This design was run with modified .lib files in place of the original ASAP7 PDK's. Gate delays, capacitances and power were changed (see the excerpt below), so these are not the results of the original ASAP7. The PDK's .lef, .gds and wire RC files are unchanged.

## config.mk

```make
export PLATFORM = asap7
export DESIGN_NAME = decode_stage_flat
export DESIGN_NICKNAME = d
export VERILOG_FILES = /design/src/rtl/decode_stage_if.sv /design/src/rtl/decode_stage.sv /design/src/flat_wrapper.sv
export SDC_FILE = /design/constraint.sdc
export NUM_CORES = 1
export LEC_CHECK = 0
export BUFFER_PORTS_ARGS = -buffer_cell BUFx3_ASAP7_75t_R
export CAP_MARGIN = 20
export CORE_MARGIN = 1.2
export CORE_UTILIZATION = 62
export CORNER = TC
export CTS_CLUSTER_DIAMETER = 8
export CTS_CLUSTER_SIZE = 14
export DETAILED_ROUTE_END_ITERATION = 8
export PLACE_DENSITY = 0.85
export SETUP_SLACK_MARGIN = 10.0
export SLEW_MARGIN = 5
export SYNTH_ARGS = -nofsm -noshare
export SYNTH_HDL_FRONTEND = slang
export SYNTH_SLANG_ARGS = --single-unit
export TC_NLDM_LIB_FILES = /design/modified/asap7sc7p5t_AO_RVT_TT_nldm_211120.lib /design/modified/asap7sc7p5t_INVBUF_RVT_TT_nldm_220122.lib /design/modified/asap7sc7p5t_OA_RVT_TT_nldm_211120.lib /design/modified/asap7sc7p5t_SIMPLE_RVT_TT_nldm_211120.lib /design/modified/asap7sc7p5t_SEQ_RVT_TT_nldm_220123.lib
```

## constraint.sdc

```tcl
# times in ps, capacitances in fF
create_clock -name clk -period 410 [get_ports clk]
set_input_delay 82 -clock clk [delete_from_list [all_inputs] [get_ports clk]]
set_output_delay 82 -clock clk [all_outputs]
set_load 3 [all_outputs]
```

## src/rtl/decode_stage_if.sv

```systemverilog
// cpu_pkg shared types and the decode_stage handshake interface.
// master: fetch/execute side; slave: decode_stage.
package cpu_pkg;
  typedef enum logic [3:0] {
    ALU_NOP, ALU_ADD, ALU_SUB, ALU_AND,
    ALU_OR, ALU_XOR, ALU_SLL, ALU_SRL,
    ALU_SRA, ALU_SLT, ALU_SLTU, ALU_PASSB
  } alu_op_t;

  typedef enum logic {
    SRC_A_RS1, SRC_A_PC
  } src_a_sel_t;

  typedef enum logic {
    SRC_B_RS2, SRC_B_IMM
  } src_b_sel_t;

  typedef struct packed {
    alu_op_t    alu_op;
    src_a_sel_t src_a_sel;
    src_b_sel_t src_b_sel;
    logic       reg_write;
  } control_signals_t;
endpackage

interface decode_stage_if #(
  parameter int XLEN = 32
);
  import cpu_pkg::*;

  logic             flush;
  logic             in_valid;
  logic             in_ready;
  logic [31:0]      in_instr;
  logic [XLEN-1:0]  in_pc;
  logic             out_valid;
  logic             out_ready;
  control_signals_t out_ctrl;
  logic [XLEN-1:0]  out_imm;
  logic [4:0]       out_rs1;
  logic [4:0]       out_rs2;
  logic [4:0]       out_rd;
  logic [XLEN-1:0]  out_pc;
  logic             out_illegal;

  modport master (
    output flush, in_valid, in_instr, in_pc,
    output out_ready,
    input  in_ready, out_valid, out_ctrl,
    input  out_imm, out_rs1, out_rs2, out_rd,
    input  out_pc, out_illegal
  );

  modport slave (
    input  flush, in_valid, in_instr, in_pc,
    input  out_ready,
    output in_ready, out_valid, out_ctrl,
    output out_imm, out_rs1, out_rs2, out_rd,
    output out_pc, out_illegal
  );
endinterface

```

## src/rtl/decode_stage.sv

```systemverilog
// Registered decoder with DEPTH-entry output FIFO and flush.
// DECODE_ILLEGAL_CNT_EN adds a saturating illegal_cnt output.
module decode_stage #(
  parameter int XLEN  = 32,
  parameter int DEPTH = 2
) (
  input  logic          clk,
  input  logic          rst,
  decode_stage_if.slave bus
`ifdef DECODE_ILLEGAL_CNT_EN
  ,
  output logic [15:0]   illegal_cnt
`endif
);
  import cpu_pkg::*;

  localparam int PW = $clog2(DEPTH);
  localparam int CW = $clog2(DEPTH + 1);

  typedef struct packed {
    control_signals_t ctrl;
    logic [XLEN-1:0]  imm;
    logic [4:0]       rs1;
    logic [4:0]       rs2;
    logic [4:0]       rd;
    logic [XLEN-1:0]  pc;
    logic             illegal;
  } entry_t;

  logic [6:0] opc;
  logic [2:0] f3;
  logic [6:0] f7;
  logic [4:0] rd;
  logic       is_op;
  logic       is_opi;
  logic       is_lui;
  logic       is_auipc;
  logic       sh_ok;
  logic       ok;

  control_signals_t ctrl;
  logic [XLEN-1:0]  imm;
  entry_t           din;
  entry_t           mem [DEPTH];

  logic [PW-1:0] wptr;
  logic [PW-1:0] rptr;
  logic [CW-1:0] count;
  logic          push;
  logic          pop;

  assign opc      = bus.in_instr[6:0];
  assign rd       = bus.in_instr[11:7];
  assign f3       = bus.in_instr[14:12];
  assign f7       = bus.in_instr[31:25];
  assign is_op    = (opc == 7'b0110011);
  assign is_opi   = (opc == 7'b0010011);
  assign is_lui   = (opc == 7'b0110111);
  assign is_auipc = (opc == 7'b0010111);

  // RV32 has a 5-bit shamt, so instr[25] must be clear
  assign sh_ok = (XLEN == 64) || !bus.in_instr[25];

  always_comb begin
    ok   = 1'b0;
    imm  = '0;
    ctrl = '{
      alu_op:    ALU_NOP,
      src_a_sel: SRC_A_RS1,
      src_b_sel: SRC_B_RS2,
      reg_write: 1'b0
    };
    unique case (1'b1)
      is_op: begin
        ok = 1'b1;
        unique case ({f7, f3})
          10'b0000000_000: ctrl.alu_op = ALU_ADD;
          10'b0100000_000: ctrl.alu_op = ALU_SUB;
          10'b0000000_001: ctrl.alu_op = ALU_SLL;
          10'b0000000_010: ctrl.alu_op = ALU_SLT;
          10'b0000000_011: ctrl.alu_op = ALU_SLTU;
          10'b0000000_100: ctrl.alu_op = ALU_XOR;
          10'b0000000_101: ctrl.alu_op = ALU_SRL;
          10'b0100000_101: ctrl.alu_op = ALU_SRA;
          10'b0000000_110: ctrl.alu_op = ALU_OR;
          10'b0000000_111: ctrl.alu_op = ALU_AND;
          default:         ok = 1'b0;
        endcase
      end
      is_opi: begin
        ok             = 1'b1;
        ctrl.src_b_sel = SRC_B_IMM;
        imm = XLEN'($signed(bus.in_instr[31:20]));
        unique case (f3)
          3'b000: ctrl.alu_op = ALU_ADD;
          3'b010: ctrl.alu_op = ALU_SLT;
          3'b011: ctrl.alu_op = ALU_SLTU;
          3'b100: ctrl.alu_op = ALU_XOR;
          3'b110: ctrl.alu_op = ALU_OR;
          3'b111: ctrl.alu_op = ALU_AND;
          3'b001: begin
            ctrl.alu_op = ALU_SLL;
            ok  = sh_ok && (f7[6:1] == 6'b000000);
            imm = XLEN'(bus.in_instr[25:20]);
          end
          3'b101: begin
            ctrl.alu_op = f7[5] ? ALU_SRA : ALU_SRL;
            ok  = sh_ok && ((f7[6:1] == 6'b000000) ||
                            (f7[6:1] == 6'b010000));
            imm = XLEN'(bus.in_instr[25:20]);
          end
        endcase
      end
      is_lui: begin
        ok             = 1'b1;
        ctrl.alu_op    = ALU_PASSB;
        ctrl.src_b_sel = SRC_B_IMM;
        imm = XLEN'($signed({bus.in_instr[31:12], 12'b0}));
      end
      is_auipc: begin
        ok             = 1'b1;
        ctrl.alu_op    = ALU_ADD;
        ctrl.src_a_sel = SRC_A_PC;
        ctrl.src_b_sel = SRC_B_IMM;
        imm = XLEN'($signed({bus.in_instr[31:12], 12'b0}));
      end
      default: ;
    endcase
    if (!ok) ctrl.alu_op = ALU_NOP;
    ctrl.reg_write = ok && (rd != 5'd0);
  end

  assign din = '{
    ctrl:    ctrl,
    imm:     imm,
    rs1:     bus.in_instr[19:15],
    rs2:     bus.in_instr[24:20],
    rd:      rd,
    pc:      bus.in_pc,
    illegal: !ok
  };

  assign bus.in_ready  = (count != CW'(DEPTH));
  assign bus.out_valid = (count != '0);

  assign push = bus.in_valid && bus.in_ready && !bus.flush;
  assign pop  = bus.out_valid && bus.out_ready && !bus.flush;

  always_ff @(posedge clk) begin
    if (rst) begin
      wptr  <= '0;
      rptr  <= '0;
      count <= '0;
      for (int i = 0; i < DEPTH; i++) mem[i] <= '0;
    end else if (bus.flush) begin
      wptr  <= '0;
      rptr  <= '0;
      count <= '0;
    end else begin
      if (push) begin
        mem[wptr] <= din;
        wptr      <= wptr + 1'b1;
      end
      if (pop) rptr <= rptr + 1'b1;
      count <= count + CW'(push) - CW'(pop);
    end
  end

  assign bus.out_ctrl    = mem[rptr].ctrl;
  assign bus.out_imm     = mem[rptr].imm;
  assign bus.out_rs1     = mem[rptr].rs1;
  assign bus.out_rs2     = mem[rptr].rs2;
  assign bus.out_rd      = mem[rptr].rd;
  assign bus.out_pc      = mem[rptr].pc;
  assign bus.out_illegal = mem[rptr].illegal;

`ifdef DECODE_ILLEGAL_CNT_EN
  always_ff @(posedge clk) begin
    if (rst) begin
      illegal_cnt <= '0;
    end else if (push && !ok && (illegal_cnt != 16'hFFFF)) begin
      illegal_cnt <= illegal_cnt + 16'd1;
    end
  end
`endif
endmodule

```

## src/flat_wrapper.sv

```systemverilog
// flat-port wrapper written by rule: the top's interface ports become plain ports
module decode_stage_flat import cpu_pkg::*;
#(
  parameter int XLEN  = 32,
  parameter int DEPTH = 2
)
  (clk, rst, bus_flush, bus_in_valid, bus_in_instr, bus_in_pc, bus_out_ready, bus_in_ready, bus_out_valid, bus_out_ctrl, bus_out_imm, bus_out_rs1, bus_out_rs2, bus_out_rd, bus_out_pc, bus_out_illegal);
  decode_stage_if #(.XLEN(XLEN)) bus_i ();
  input  logic clk;
  input  logic rst;
  input wire logic [$bits(bus_i.flush)-1:0] bus_flush;
  input wire logic [$bits(bus_i.in_valid)-1:0] bus_in_valid;
  input wire logic [$bits(bus_i.in_instr)-1:0] bus_in_instr;
  input wire logic [$bits(bus_i.in_pc)-1:0] bus_in_pc;
  input wire logic [$bits(bus_i.out_ready)-1:0] bus_out_ready;
  output wire logic [$bits(bus_i.in_ready)-1:0] bus_in_ready;
  output wire logic [$bits(bus_i.out_valid)-1:0] bus_out_valid;
  output wire logic [$bits(bus_i.out_ctrl)-1:0] bus_out_ctrl;
  output wire logic [$bits(bus_i.out_imm)-1:0] bus_out_imm;
  output wire logic [$bits(bus_i.out_rs1)-1:0] bus_out_rs1;
  output wire logic [$bits(bus_i.out_rs2)-1:0] bus_out_rs2;
  output wire logic [$bits(bus_i.out_rd)-1:0] bus_out_rd;
  output wire logic [$bits(bus_i.out_pc)-1:0] bus_out_pc;
  output wire logic [$bits(bus_i.out_illegal)-1:0] bus_out_illegal;
  assign bus_i.flush = bus_flush;
  assign bus_i.in_valid = bus_in_valid;
  assign bus_i.in_instr = bus_in_instr;
  assign bus_i.in_pc = bus_in_pc;
  assign bus_i.out_ready = bus_out_ready;
  assign bus_in_ready = bus_i.in_ready;
  assign bus_out_valid = bus_i.out_valid;
  assign bus_out_ctrl = bus_i.out_ctrl;
  assign bus_out_imm = bus_i.out_imm;
  assign bus_out_rs1 = bus_i.out_rs1;
  assign bus_out_rs2 = bus_i.out_rs2;
  assign bus_out_rd = bus_i.out_rd;
  assign bus_out_pc = bus_i.out_pc;
  assign bus_out_illegal = bus_i.out_illegal;
  decode_stage #(.XLEN(XLEN), .DEPTH(DEPTH)) u_core (.clk(clk), .rst(rst), .bus(bus_i));
endmodule
```

## asap7_excerpts/config.mk

```make
# Excerpt of asap7/config.mk
# A value set with ?= is a default, which the design's own settings replace.
export DONT_USE_CELLS          = *x1p*_ASAP7* *xp*_ASAP7*
export DONT_USE_CELLS          += SDF* ICG*
export IO_PLACER_H             ?= M4
export IO_PLACER_V             ?= M5
export PLACE_DENSITY ?= 0.60
export MIN_ROUTING_LAYER       ?= M2
export MIN_CLK_ROUTING_LAYER   ?= M4
export MAX_ROUTING_LAYER       ?= M7
```

## asap7_excerpts/tech.lef

```lef
# Excerpt of asap7/lef/asap7_tech_1x_201209.lef
LAYER M2
  TYPE ROUTING ;
  DIRECTION HORIZONTAL ;
  WIDTH 0.018 ;
  PITCH 0.045 0.036 ;
END M2
LAYER M3
  TYPE ROUTING ;
  DIRECTION VERTICAL ;
  PITCH 0.036 ;
  WIDTH 0.018 ;
END M3
LAYER M4
  TYPE ROUTING ;
  DIRECTION HORIZONTAL ;
  PITCH 0.048 ;
  WIDTH 0.024 ;
END M4
LAYER M5
  TYPE ROUTING ;
  DIRECTION VERTICAL ;
  PITCH 0.048 ;
  WIDTH 0.024 ;
END M5
LAYER M6
  TYPE ROUTING ;
  DIRECTION HORIZONTAL ;
  PITCH 0.064 ;
  WIDTH 0.032 ;
END M6
LAYER M7
  TYPE ROUTING ;
  DIRECTION VERTICAL ;
  PITCH 0.064 ;
  WIDTH 0.032 ;
  TYPE ROUTING ;
  DIRECTION VERTICAL ;
END M7
# Excerpt of asap7/lef/asap7sc7p5t_28_R_1x_220121a.lef
SITE asap7sc7p5t
  CLASS CORE ;
  SIZE 0.054 BY 0.270 ;
END asap7sc7p5t
```

## asap7_excerpts/setRC.tcl

```tcl
# Excerpt of asap7/setRC.tcl
# Resistance in kohm and capacitance in fF, per um of wire. Final timing uses extracted values instead.
set_layer_rc -layer M2 -resistance 4.62311E-02 -capacitance 1.84542E-01
set_layer_rc -layer M3 -resistance 3.63251E-02 -capacitance 1.53955E-01
set_layer_rc -layer M4 -resistance 2.03083E-02 -capacitance 1.89434E-01
set_layer_rc -layer M5 -resistance 1.93005E-02 -capacitance 1.71593E-01
set_layer_rc -layer M6 -resistance 1.18619E-02 -capacitance 1.76146E-01
set_layer_rc -layer M7 -resistance 1.25311E-02 -capacitance 1.47030E-01
set_wire_rc -signal -resistance 3.23151E-02 -capacitance 1.73323E-01
set_wire_rc -clock -resistance 5.13971E-02 -capacitance 1.44549E-01
```

## asap7_excerpts/modified/cells.lib

```liberty
/* modified .lib: these are not the original PDK's values */
/* Excerpt of the modified library that the flow read. It holds, for a selection of cell families,
   the type with the most instances after synthesis of run 1. Some cells of the worst setup path
   after layout of run 1 are included. Delay tables are given for some arcs of that path, cut to the
   rows and columns near its slews and loads. Of an arc's conditions, only those that set its delay
   on the path are kept. The other tables are samples, cut to their first index points. All files
   have the units and conditions of the first. Other cells, attributes and tables are omitted. */
/* /design/modified/asap7sc7p5t_AO_RVT_TT_nldm_211120.lib (modified) */
library (asap7sc7p5t_AO_RVT_TT_nldm_211120) {
  delay_model : table_lookup;
  capacitive_load_unit (1,ff);
  leakage_power_unit : "1pW";
  time_unit : "1ps";
  voltage_unit : "1V";
  nom_voltage : 0.7;
  lu_table_template (delay_template_7x7_x1) {
    variable_1 : input_net_transition;
    variable_2 : total_output_net_capacitance;
  }
  cell (AO21x1_ASAP7_75t_R) {
    area : 0.08748;
    leakage_power () {
      value : 77.6531;
    }
    pin (Y) {
      direction : output;
      function : "(A1 * A2) + (B)";
      max_capacitance : 46.08;
      timing () {
        related_pin : "A1";
        timing_sense : positive_unate;
        timing_type : combinational;
        cell_rise (delay_template_7x7_x1) {
          index_1 ("5, 10");
          index_2 ("0.72, 1.44, 2.88");
          values ( \
            "13.1262, 15.7026, 20.3841", \
            "13.9984, 16.5735, 21.2507" \
          );
        }
      }
    }
    pin (A1) {
      direction : input;
      capacitance : 0.583826;
    }
    pin (A2) {
      direction : input;
      capacitance : 0.598521;
    }
    pin (B) {
      direction : input;
      capacitance : 0.599274;
    }
  }
}
/* /design/modified/asap7sc7p5t_INVBUF_RVT_TT_nldm_220122.lib (modified) */
library (asap7sc7p5t_INVBUF_RVT_TT_nldm_211120) {
  lu_table_template (delay_template_7x7_x1) {
    variable_1 : input_net_transition;
    variable_2 : total_output_net_capacitance;
  }
  cell (BUFx2_ASAP7_75t_R) {
    area : 0.0729;
    leakage_power () {
      value : 115.962;
    }
    pin (Y) {
      direction : output;
      function : "A";
      max_capacitance : 92.16;
    }
    pin (A) {
      direction : input;
      capacitance : 0.528936;
    }
  }
  cell (BUFx3_ASAP7_75t_R) {
    area : 0.08748;
    pin (Y) {
      direction : output;
      function : "A";
      max_capacitance : 92.16;
      timing () {
        related_pin : "A";
        timing_sense : positive_unate;
        timing_type : combinational;
        cell_rise (delay_template_7x7_x1) {
          index_1 ("5, 10");
          index_2 ("2.88, 5.76");
          values ( \
            "16.8558, 20.8661", \
            "18.5279, 22.5357" \
          );
        }
      }
    }
    pin (A) {
      direction : input;
      capacitance : 0.623294;
    }
  }
  cell (BUFx6f_ASAP7_75t_R) {
    area : 0.1458;
    pin (Y) {
      direction : output;
      function : "A";
      max_capacitance : 184.32;
      timing () {
        related_pin : "A";
        timing_sense : positive_unate;
        timing_type : combinational;
        cell_fall (delay_template_7x7_x1) {
          index_1 ("40, 80, 160");
          index_2 ("11.52, 23.04, 46.08");
          values ( \
            "31.8259, 38.2484, 50.3977", \
            "40.066, 46.6548, 58.8847", \
            "51.3921, 58.2793, 70.5805" \
          );
        }
      }
    }
    pin (A) {
      direction : input;
      capacitance : 1.19084;
    }
  }
  cell (INVx1_ASAP7_75t_R) {
    area : 0.04374;
    leakage_power () {
      value : 55.2515;
    }
    pin (Y) {
      direction : output;
      function : "!A";
      max_capacitance : 46.08;
      timing () {
        related_pin : "A";
        timing_sense : negative_unate;
        timing_type : combinational;
        cell_rise (delay_template_7x7_x1) {
          index_1 ("5, 10");
          index_2 ("0.72, 1.44");
          values ( \
            "6.63086, 9.4476", \
            "8.35139, 11.1513" \
          );
        }
      }
    }
    pin (A) {
      direction : input;
      capacitance : 0.818305;
    }
  }
}
/* /design/modified/asap7sc7p5t_OA_RVT_TT_nldm_211120.lib (modified) */
library (asap7sc7p5t_OA_RVT_TT_nldm_211120) {
  lu_table_template (delay_template_7x7_x1) {
    variable_1 : input_net_transition;
    variable_2 : total_output_net_capacitance;
  }
  power_lut_template (power_template_7x7_x1) {
    variable_1 : input_transition_time;
    variable_2 : total_output_net_capacitance;
  }
  cell (OA21x2_ASAP7_75t_R) {
    area : 0.10206;
    leakage_power () {
      value : 117.363;
    }
    pin (Y) {
      direction : output;
      function : "(A1 * B) + (A2 * B)";
      max_capacitance : 92.16;
      timing () {
        related_pin : "B";
        timing_sense : positive_unate;
        timing_type : combinational;
        when : "(A1 * !A2)";
        cell_rise (delay_template_7x7_x1) {
          index_1 ("20, 40");
          index_2 ("1.44, 2.88");
          values ( \
            "17.6627, 20.2317", \
            "20.5066, 23.1069" \
          );
        }
      }
      internal_power () {
        related_pin : "B";
        when : "(!A1 * A2)";
        rise_power (power_template_7x7_x1) {
          index_1 ("5, 10");
          index_2 ("1.44, 2.88");
          values ( \
            "0.27976, 0.293279", \
            "0.273796, 0.286908" \
          );
        }
      }
    }
    pin (A1) {
      direction : input;
      capacitance : 0.726636;
    }
    pin (A2) {
      direction : input;
      capacitance : 0.766207;
    }
    pin (B) {
      direction : input;
      capacitance : 0.750177;
    }
  }
}
/* /design/modified/asap7sc7p5t_SIMPLE_RVT_TT_nldm_211120.lib (modified) */
library (asap7sc7p5t_SIMPLE_RVT_TT_nldm_211120) {
  lu_table_template (delay_template_7x7_x1) {
    variable_1 : input_net_transition;
    variable_2 : total_output_net_capacitance;
  }
  power_lut_template (power_template_7x7_x1) {
    variable_1 : input_transition_time;
    variable_2 : total_output_net_capacitance;
  }
  cell (AND3x1_ASAP7_75t_R) {
    area : 0.08748;
    leakage_power () {
      value : 70.532;
    }
    pin (Y) {
      direction : output;
      function : "(A * B * C)";
      max_capacitance : 46.08;
      timing () {
        related_pin : "A";
        timing_sense : positive_unate;
        timing_type : combinational;
        cell_rise (delay_template_7x7_x1) {
          index_1 ("5, 10");
          index_2 ("0.72, 1.44");
          values ( \
            "14.2371, 16.6956", \
            "15.0794, 17.5687" \
          );
        }
      }
    }
    pin (A) {
      direction : input;
      capacitance : 0.84335;
    }
    pin (B) {
      direction : input;
      capacitance : 0.790811;
    }
    pin (C) {
      direction : input;
      capacitance : 0.789775;
    }
  }
  cell (NAND2x1_ASAP7_75t_R) {
    area : 0.08748;
    leakage_power () {
      value : 50.1795;
    }
    pin (Y) {
      direction : output;
      function : "(!A) + (!B)";
      max_capacitance : 46.08;
      timing () {
        related_pin : "A";
        timing_sense : negative_unate;
        timing_type : combinational;
        cell_rise (delay_template_7x7_x1) {
          index_1 ("20, 40, 80");
          index_2 ("0.72, 1.44, 2.88");
          values ( \
            "15.1207, 18.0043, 23.6046", \
            "20.4782, 24.3075, 30.8594", \
            "28.0236, 33.4536, 42.194" \
          );
        }
      }
      internal_power () {
        related_pin : "B";
        rise_power (power_template_7x7_x1) {
          index_1 ("5, 10, 20");
          index_2 ("0.72, 1.44");
          values ( \
            "0.285026, 0.296364", \
            "0.273812, 0.282696", \
            "0.26272, 0.269479" \
          );
        }
      }
    }
    pin (A) {
      direction : input;
      capacitance : 1.11891;
    }
    pin (B) {
      direction : input;
      capacitance : 1.11907;
    }
  }
  cell (NOR2x1_ASAP7_75t_R) {
    area : 0.08748;
    leakage_power () {
      value : 70.574;
    }
    pin (Y) {
      direction : output;
      function : "(!A * !B)";
      max_capacitance : 46.08;
      timing () {
        related_pin : "A";
        timing_sense : negative_unate;
        timing_type : combinational;
        cell_rise (delay_template_7x7_x1) {
          index_1 ("5, 10, 20");
          index_2 ("0.72, 1.44");
          values ( \
            "10.1608, 13.2324", \
            "11.8069, 14.9027", \
            "14.4205, 17.8654" \
          );
        }
      }
    }
    pin (A) {
      direction : input;
      capacitance : 1.36185;
    }
    pin (B) {
      direction : input;
      capacitance : 1.38336;
    }
  }
  cell (OR3x1_ASAP7_75t_R) {
    area : 0.08748;
    leakage_power () {
      value : 108.665;
    }
    pin (Y) {
      direction : output;
      function : "(A) + (B) + (C)";
      max_capacitance : 46.08;
      timing () {
        related_pin : "A";
        timing_sense : positive_unate;
        timing_type : combinational;
        cell_rise (delay_template_7x7_x1) {
          index_1 ("5, 10");
          index_2 ("0.72, 1.44");
          values ( \
            "11.1759, 13.7466", \
            "12.5835, 15.1493" \
          );
        }
      }
    }
    pin (A) {
      direction : input;
      capacitance : 0.609254;
    }
    pin (B) {
      direction : input;
      capacitance : 0.569654;
    }
    pin (C) {
      direction : input;
      capacitance : 0.569948;
    }
  }
  cell (XNOR2x2_ASAP7_75t_R) {
    area : 0.16038;
    leakage_power () {
      value : 186.864;
    }
    pin (Y) {
      direction : output;
      function : "(A * B) + (!A * !B)";
      max_capacitance : 92.16;
      timing () {
        related_pin : "A";
        timing_sense : positive_unate;
        timing_type : combinational;
        when : "B";
        cell_rise (delay_template_7x7_x1) {
          index_1 ("5, 10, 20");
          index_2 ("1.44, 2.88, 5.76");
          values ( \
            "15.8643, 18.5416, 23.1395", \
            "16.7008, 19.3777, 23.9765", \
            "18.3294, 20.9975, 25.5792" \
          );
        }
      }
    }
    pin (A) {
      direction : input;
      capacitance : 1.22555;
    }
    pin (B) {
      direction : input;
      capacitance : 1.18484;
    }
  }
}
/* /design/modified/asap7sc7p5t_SEQ_RVT_TT_nldm_220123.lib (modified) */
library (asap7sc7p5t_SEQ_RVT_TT_nldm_220123) {
  lu_table_template (delay_template_7x7) {
    variable_1 : input_net_transition;
    variable_2 : total_output_net_capacitance;
  }
  power_lut_template (passive_power_template_7x1) {
    variable_1 : input_transition_time;
  }
  cell (DFFHQNx1_ASAP7_75t_R) {
    area : 0.2916;
    leakage_power () {
      value : 126.355;
    }
    pin (QN) {
      direction : output;
      function : "IQN";
      max_capacitance : 46.08;
    }
    pin (CLK) {
      direction : input;
      capacitance : 0.469989;
      internal_power () {
        when : "(!D * !QN)";
        fall_power (passive_power_template_7x1) {
          index_1 ("5, 10");
          values ( \
            "0.688604, 0.684486" \
          );
        }
      }
    }
    pin (D) {
      direction : input;
      capacitance : 0.553234;
    }
    ff (IQN,IQNN) {
      clocked_on : "CLK";
      next_state : "!D";
    }
  }
  cell (DFFHQNx3_ASAP7_75t_R) {
    area : 0.32076;
    pin (QN) {
      direction : output;
      function : "IQN";
      max_capacitance : 92.16;
      timing () {
        related_pin : "CLK";
        timing_sense : non_unate;
        timing_type : rising_edge;
        cell_fall (delay_template_7x7) {
          index_1 ("5, 10, 20");
          index_2 ("11.52, 23.04");
          values ( \
            "88.5277, 105.805", \
            "90.2433, 107.505", \
            "93.5051, 110.764" \
          );
        }
      }
    }
    pin (CLK) {
      direction : input;
      capacitance : 0.470509;
    }
    pin (D) {
      direction : input;
      capacitance : 0.553093;
    }
    ff (IQN,IQNN) {
      clocked_on : "CLK";
      next_state : "!D";
    }
  }
}
```

Results with the modified .lib:
== Word-level counts from Yosys, hierarchy flattened ==
Memories as Yosys holds them, arrays and structs flattened. A register that Yosys moved wholly into a read port is not among the register bits.
Cells that the tools add are included.

* Latch bits: 0
* Memory bits (writable): 174
* Input port bits: 69
* Memory bits (read-only): 0
* Memories: 1
* Output and inout bits: 89
* Word-level logic and storage cells: 75
* Register bits after elaboration: 4

* Equality and inequality tests: 22
* Add/subtract/negate cells: 4
* Order comparisons: 0
* Multiplexer cells: 23
* Shifts and indexed selects: 0
* $mul: 0
* Reduce and logical (&&, ||, !) cells: 22
* Bitwise gates (word level): 0
* Div/mod/pow operators: 0

{| class="wikitable"
|+ Memory list
! name !! words !! width !! rd ports !! clocked after Yosys merged registers in !! wr ports !! line !! RTL
|-
| u_core.mem || 2 || 87 || 1 || 1 || 2 || decode_stage.sv:44 || <nowiki>entry_t mem [DEPTH];</nowiki>
|}

{| class="wikitable"
|+ Operator list
! operator !! number
|-
| 2-to-1 mux 87 bit || 1
|-
| OR reduction 87 bit || 1
|-
| one-hot mux 32 bit (2 select lines) || 1
|-
| == test 10 x 3 -> 1 bit (second input constant) || 4
|-
| one-hot mux 4 bit (10 select lines) || 1
|-
| 2-to-1 mux 32 bit || 1
|-
| one-hot mux 4 bit (8 select lines) || 1
|-
| == test 10 x 2 -> 1 bit (second input constant) || 2
|-
| == test 10 x 9 -> 1 bit (second input constant) || 2
|-
| one-hot mux 4 bit (4 select lines) || 1
|-
| == test 7 x 5 -> 1 bit (second input constant) || 2
|-
| == test 7 x 6 -> 1 bit (second input constant) || 2
|-
| 2-to-1 mux 1 bit || 13
|-
| == test 3 bit (second input constant) || 4
|-
| == test 10 x 1 -> 1 bit (second input constant) || 1
|-
| zero test 10 bit || 1
|-
| OR reduction 10 bit || 1
|-
| 2-to-1 mux 4 bit || 2
|-
| logical AND 1 bit || 7
|-
| == test 3 x 2 -> 1 bit (second input constant) || 2
|-
| == test 6 x 5 -> 1 bit (second input constant) || 1
|-
| zero test 6 bit || 1
|-
| OR reduction 2 bit || 3
|-
| nonzero test 5 bit || 1
|-
| 12 further kinds || 15
|}

== Longest topological paths before layout ==
Gate-level depths: netlist of run 1.

* Depth in word-level cells: 9
* Gate-level depth with buffers: 8
* Mapped depth without buffers: 6

== Worst setup path before layout of run 1 ==
Ideal clock, no wire load.

* Kind: input to register
* Start: input bus_in_instr[28]
* End: memory u_core.mem[0][86] (netlist name)
* Data arrival time: 244.4 ps
* Stages: 7
* Library setup time: 18.2 ps
* Path buffers: 1
* Slack: 147.4 ps
* Required time: 391.8 ps
* Path through: OR5x1 -> NOR2x2 -> AND2x2 -> AO221x1 -> AO21x2 -> BUFx6f -> AO32x2

{| class="wikitable"
|+ RTL lines
! element !! line !! RTL
|-
| from (decl) || flat_wrapper.sv:13 || <nowiki>input wire logic [$bits(bus_i.in_instr)-1:0] bus_in_instr;</nowiki>
|-
| to (decl) || decode_stage.sv:44 ||
|}

== Use of the excerpt's cells after synthesis of run 1 ==
{| class="wikitable"
|+ Instances and area
! library cell !! number !! area of all instances (um2)
|-
| DFFHQNx1 || 179 || 52.196
|-
| NAND2x1 || 141 || 12.335
|-
| INVx1 || 136 || 5.949
|-
| OA21x2 || 96 || 9.798
|-
| AO21x1 || 95 || 8.311
|-
| AND3x1 || 83 || 7.261
|-
| BUFx2 || 63 || 4.593
|-
| BUFx3 || 14 || 1.225
|-
| OR3x1 || 12 || 1.050
|-
| NOR2x1 || 7 || 0.612
|-
| BUFx6f || 2 || 0.292
|-
| XNOR2x2 || 1 || 0.160
|-
| types not in the excerpt (23) || 158 || 18.385
|-
| total || 987 || 122.166
|}

== Worst setup path after layout of run 1, arc by arc ==
With extracted wires. A load is pins plus wire; the timer also models wire resistance, so a delay can differ from the table's value at that load.

* Kind: register to output
* Clock arrival at the launching flip-flop: 81.0 ps

{| class="wikitable"
|+ Arcs
! library cell !! timing arc !! edge in and out !! input wire delay (ps) !! slew at the input (ps) !! load capacitance (fF) !! cell delay (ps)
|-
| DFFHQNx3 || CLK->QN || rise->fall || 0.0 || 17.7 || 15.47 || 96.7
|-
| BUFx6f || A->Y || fall->fall || 5.3 || 67.2 || 40.20 || 47.0
|-
| NAND2x1 || A->Y || fall->rise || 10.6 || 64.1 || 0.82 || 25.6
|-
| OA21x2 || B->Y || rise->rise || 0.1 || 25.2 || 0.93 || 17.5
|-
| BUFx3 || A->Y || rise->rise || 0.1 || 8.2 || 3.17 || 18.2
|}

* Data arrival time: 302.3 ps
* Required time: 328.0 ps
* Slack: 25.7 ps

Results with the modified .lib:
==> flow_summary_export.csv, run 1 <==
group,metric,value,unit
sta,fin_crit_sh,0.937,
global_route,grt_max_degree,61,
finish,diodes,0,
worst_hold_path,min_path_type,"input port to flip-flop",
routing,dr.pass1.iters,4,
sta,rsz0062_at_grt,"no",
sta,hold_violations,0,
yosys,synth_async_sr_flop_share,0,
power,p_leak,98.9,nW
clock_tree,cts.sink_count,179,
finish,mostFrequentLayoutCells,"178 x DFFHQNx1, 170 x BUFx3, 141 x NAND2x1",
critical_path,critPathKind,"flip-flop to primary output",
clock_tree,tritoncts,"done",
finish,fillers,1007,
critical_path,path_depth,4,
critical_path,critPathMaxFanout,37,
yosys,syn_nets,1056,
global_route,first_global_vias,8089,
worst_hold_path,min_delay_path_depth,2,
critical_path,arrival,302,ps
critical_path,cp_top_family,"flip-flops",
sta,max_slew_margin,0.541,
status,status,"completed",
yosys,yosys_warnings,1,
critical_path,end_kind,"primary output",
yosys,ys_types,35,
finish,fin_cells,1219,
routing,m4_length,319,um
routing,route.m3.wl,1130,um
floorplan,die_y,16.4,um
critical_path,cp_slowest_cell,"DFFHQNx3",
place,gp_congestion,0.550,
yosys,synth_top_area_cell,"DFFHQNx1",
critical_path,r2r_end,"u_core.mem[0][29]",
yosys,synth_flop_cell,"DFFHQNx1",
finish,area_delta_synth_final,14.3,%
floorplan,dieArea,270,um2
routing,wl_m2,879,um
finish,drive_gt1_frac,0.363,
critical_path,slowest_delay,97,ps
routing,postRouteAntennaNets,0,
routing,avgRoutedWirePerCell,1.99,um
power,ir_drop,4.02,mV
clock_tree,cts.clk_slew.worst_paths,19,ps
critical_path,crit_chain,"BUFx6f, NAND2x1, OA21x2, BUFx3",
floorplan,row_count,51,
sta,maxSlewViolCount,0,
sta,setup_viol,0,
yosys,syn_inst,987,
routing,vias_per_cell,7.30,
sta,fmax,2600,MHz
clock_tree,holdBufCountCts,0,
clock_tree,htree_levels,4,
global_route,overflow,0,
place,dp_slack,93.1,ps
critical_path,ff2ff_setup_slack,104,ps
critical_path,path_buf_inv,2,
yosys,ys_ff_latch,179,
place,port_buffers,157,
finish,seq_area,52.2,um2
yosys,synth_area_per_cell,0.124,um2
sta,min_period,384,ps
yosys,ys_seq_area_frac,0.427,
clock_tree,cts-root-buf,"BUFx4",
finish,layout.nets,1173,
critical_path,start_kind,"flip-flop",
routing,wl,2420,um
global_route,grt_pass1_wl,3780,um
floorplan,core_area,193,um2
routing,via_count,8896,
worst_hold_path,min_from,"bus_in_pc[29]",
sta,fin_ws,25.7,ps
critical_path,ff2ff_path_depth,6,
floorplan,start_util,0.634,
place,placed_cells,1186,
yosys,netlist.area_leader.share,0.427,
clock_tree,clk_latency,81,ps
floorplan,ios,158,
finish,final_common_cell,"DFFHQNx1",
critical_path,r2r-start,"u_core.count[1]",
power,power_density,9920,nW/um2
sta,finalClockSkew,6.37,ps
finish,multi_input_area,57.2,um2
floorplan,die_w,16.4,um
sta,fin_tns_setup,0,ps
clock_tree,cts-buffers-inserted,17,
yosys,netlist_area,122,um2
clock_tree,clk_path_buf_depth,2,
worst_hold_path,hold_end,"u_core.mem[1][30]",
sta,worstMarginPinSlew,147,ps
yosys,synth_area_leaders,"DFFHQNx1 43%, NAND2x1 10%, OA21x2 8.0%",
flow_run,maxCapViolations,0,
global_route,grt_usage,0.107,
critical_path,required,328,ps
routing,drc,0,
routing,first_iter_violations,211,
place,post-dp-hpwl,1680,um
routing,top_layer,"M5",
cells in the mapped netlist, types with 3 or more instances:
library cell / number
BUFx3: 14
BUFx2: 63
NOR2x1: 7
BUFx4f: 3
AO22x1: 23
OR2x2: 4
OA21x2: 96
AND2x2: 17
OR3x1: 12
AND3x1: 83
NAND2x1: 141
AO32x2: 7
INVx1: 136
AO33x2: 3
AO21x1: 95
AO32x1: 16
DFFHQNx1: 179
OA211x2: 52
OAI21x1: 6
INVx2: 6
OAI22x1: 3
worst max path at each step:
stage	from	end	slack, ps
after floorplan	bus_in_instr[28]	u_core.mem[0][86]	147
after global placement	bus_in_instr[5]	u_core.mem[0][66]	96
after detailed placement	bus_in_valid	u_core.mem[0][27]	93
after CTS	flip-flop	bus_out_pc[22]	12
after global routing	flip-flop	bus_out_pc[22]	18
final	flip-flop	bus_out_pc[22]	26
registers in the layout, summed over array words and instances (netlist names), named ones only:
register	flops
u_core.wptr	1
u_core.count	2
u_core.rptr	1
u_core.mem	174
repair_timing:
item / CTS / global route
endpoints found under the setup margin: 0 / 35
resized for setup: 0 / 0
setup buffers: 0 / 1
through the flow:
step                      hold WS [ps]  area (um2)   util  total power [mW]
after floorplan                   49.0         122      -             0.812
final                             15.8         140  0.725              1.39
after global routing              12.3         140  0.725              1.41
after CTS                         14.9         140  0.725              1.39
after detailed placement          50.7         135  0.701             0.880
after global placement            50.5         135  0.701             0.879
cell type report:
cell class | instances | share of cell area
clock buffers | 19 | 0.0258
clock inverters | 13 | 0.00741
multi-input cells | 584 | 0.410
repair buffers | 180 | 0.117
flip-flops and latches | 179 | 0.374
inverters | 142 | 0.0452
well taps | 102 | 0.0213
logic make-up (layout without fill, tap and decap cells):
family / Yosys count / count (layout) / share of synthesized area
buffers and inverters: 224 / 354 / 0.104
xor gates and xnor gates: 1 / 1 / 0.00131
AOI/OAI and AO/OA: 308 / 308 / 0.267
and+or+nand+nor: 275 / 275 / 0.200
DFF: 179 / 179 / 0.427
report_power, final:
part           leakage [nW]  internal (mW)  switching (mW)
clock network          5.75          0.323           0.205
logic                  71.4          0.123          0.0813
registers              21.8          0.643          0.0119
routing by layer:
layer  vias up  GRT usage
M7           -          0
M6           0          0
M5           0     0.0346
M4          96     0.0397
M3         584      0.206
M2        4671      0.245
M1        3545          -
Note: power is estimated with default switching activity, not from simulation.
==> run 2: changes to the inputs <==
--- a/config.mk
+++ b/config.mk
@@ -15,4 +15,5 @@
 export DETAILED_ROUTE_END_ITERATION = 8
 export PLACE_DENSITY = 0.85
+export RECOVER_POWER = 25
 export SETUP_SLACK_MARGIN = 10.0
 export SLEW_MARGIN = 5
==> constraint.sdc (replaced) <==
# times in ps, capacitances in fF
create_clock -name clk -period 410 [get_ports clk]
set_input_delay 41 -clock clk [delete_from_list [all_inputs] [get_ports clk]]
set_output_delay 41 -clock clk [all_outputs]
set_load 3 [all_outputs]
Results with the modified .lib:
==> run 2 against run 1 <==
  * Fmax shrank 1.6%
  * Combinational power increased by 15%
  * Flip-flop and latch count is the same
  * Total power increased by 0.54%
  * First-iteration DRC count increased by 120%
  * Clock skew decreased by 0.73 ps
  * Global-route usage is 0.90 points higher
  * Wire length is 8.4% higher
  * Hold slack lost 12 ps
  * Register-to-register slack lost 26 ps
==> flow_summary_export.csv, run 2 (same netlist as run 1, synthesis figures left out) <==
group,metric,value,unit
status,status,"completed",
sta,fin_tns_setup,0,ps
finish,area_delta_synth_final,20.4,%
worst_hold_path,min_from,"bus_flush",
sta,hold_slack,3.64,ps
floorplan,row_count,51,
clock_tree,clk_path_buf_depth,2,
critical_path,r2r-start,"u_core.count[0]",
clock_tree,cts.sink_count,179,
routing,vias_per_cell,7.21,
critical_path,cp_slowest_cell,"DFFHQNx3",
finish,layout.nets,1283,
power,power_density,9480,nW/um2
critical_path,arrival,350,ps
floorplan,die_y,16.4,um
sta,rsz0062_at_grt,"no",
critical_path,critPathMaxFanout,78,
critical_path,end_kind,"primary output",
clock_tree,cts-buffers-inserted,17,
clock_tree,cts_resized,0,
critical_path,crit_chain,"BUFx3, BUFx10, NAND2x1, OA21x2, BUFx3",
finish,fillers,946,
global_route,grt_max_degree,85,
flow_run,maxCapViolations,0,
routing,via_count,9567,
sta,fmax,2560,MHz
critical_path,critPathKind,"flip-flop to primary output",
finish,top_register,"u_core.mem",
floorplan,core_area,193,um2
floorplan,die_w,16.4,um
place,post-dp-hpwl,1630,um
power,ir_drop,4.51,mV
critical_path,start_kind,"flip-flop",
floorplan,start_util,0.634,
floorplan,ios,158,
place,port_buffers,157,
clock_tree,htree_levels,4,
routing,avgRoutedWirePerCell,1.98,um
sta,hold_violations,0,
finish,largest_reg_flops,174,
routing,drc,0,
worst_hold_path,min_path_type,"input port to flip-flop",
critical_path,slowest_delay,81,ps
place,gp_congestion,0.567,
sta,setup_viol,0,
finish,mostFrequentLayoutCells,"178 x DFFHQNx1, 161 x BUFx3, 141 x NAND2x1",
finish,final_common_cell,"DFFHQNx1",
global_route,grt_usage,0.116,
finish,diodes,0,
sta,min_period,391,ps
sta,fin_crit_sh,0.953,
routing,wl,2630,um
sta,max_slew_margin,0.395,
clock_tree,tritoncts,"done",
sta,maxSlewViolCount,0,
global_route,grt_pass1_wl,4120,um
finish,drive_gt1_frac,0.418,
clock_tree,cts-root-buf,"BUFx4",
critical_path,critPathMostFrequentCell,"BUFx3",
critical_path,required,369,ps
critical_path,path_buf_inv,3,
routing,postRouteAntennaNets,0,
routing,first_iter_violations,471,
global_route,overflow,0,
finish,reg.largest.list,"u_core.mem: 174 flops, u_core.count: 2 flops",
critical_path,cp_top_family,"flip-flops",
clock_tree,cts.clk_slew.worst_paths,17,ps
sta,finalClockSkew,5.64,ps
power,p_leak,103,nW
sta,worstMarginPinSlew,194,ps
global_route,first_global_vias,8659,
routing,dr.pass1.iters,4,
floorplan,dieArea,270,um2
clock_tree,clk_latency,80,ps
==> run 2: cell count changes in the layout (fill, tap and decap cells not counted), sizes merged <==
cell,change
BUF,+109
INV,-1
==> run 2: final timing paths <==
kind	slack (ps)	cells past startpoint	endpoint
worst max-delay path	19	5	bus_out_ctrl[1]
worst min-delay path	4	3	u_core.rptr
worst max register to register	78	7	u_core.mem[1][85]
worst min register to register	53	1	u_core.mem[0][79]
==> run 2: per-layer routing <==
metal	vias to the layer above	routed length, um	GRT usage	share of wire
M7	-	0	0	0
M6	0	0	0	0
M5	0	81	0.0291	0.031
M4	97	339	0.0443	0.13
M3	659	1280	0.231	0.49
M2	5048	925	0.263	0.35
M1	3763	-	-	-
==> run 2: per-stage QoR <==
step	total power [mW]	util	std cells	instance area, um2	worst slack (ps)
floorplan	0.812	-	987	122	168
global route	1.42	0.764	1327	147	43.7
finish	1.39	0.764	1327	147	19.5
CTS	1.39	0.761	1318	147	50.6
detailed placement	0.879	0.696	1175	134	114
global placement	0.878	0.696	1175	134	116
==> run 2: timing repair <==
item,4_1_cts,5_1_grt
endpoints found under the hold margin,154,6
setup buffers,0,4
hold buffers,113,5
endpoints found under the setup margin,0,3
==> run 2: area by class of cell <==
class	instances	area, um2	area share
Clock buffer	18	3.48	0.0237
Clock inverter	12	0.831	0.00565
Inverter	142	6.30	0.0428
Multi-Input combinational cell	584	57.2	0.389
Sequential cell	179	52.2	0.355
Tap cell	102	2.97	0.0202
Timing Repair Buffer	290	24.0	0.163
==> run 2: tightest hold or removal path, delay by kind of cell <==
kind | cells | cell delay (ps)
AND/OR/NAND/NOR | 1 | 24
buffers and inverters | 1 | 15
AO/OA/AOI/OAI | 1 | 17
==> run 2: power by group <==
group	leakage [nW]	internal, mW	total, mW	switching, mW
Sequential	21.8	0.643	0.655	0.0115
Clock	5.30	0.311	0.505	0.193
Combinational	76.2	0.146	0.234	0.0879
Total	103	1.10	1.39	0.293
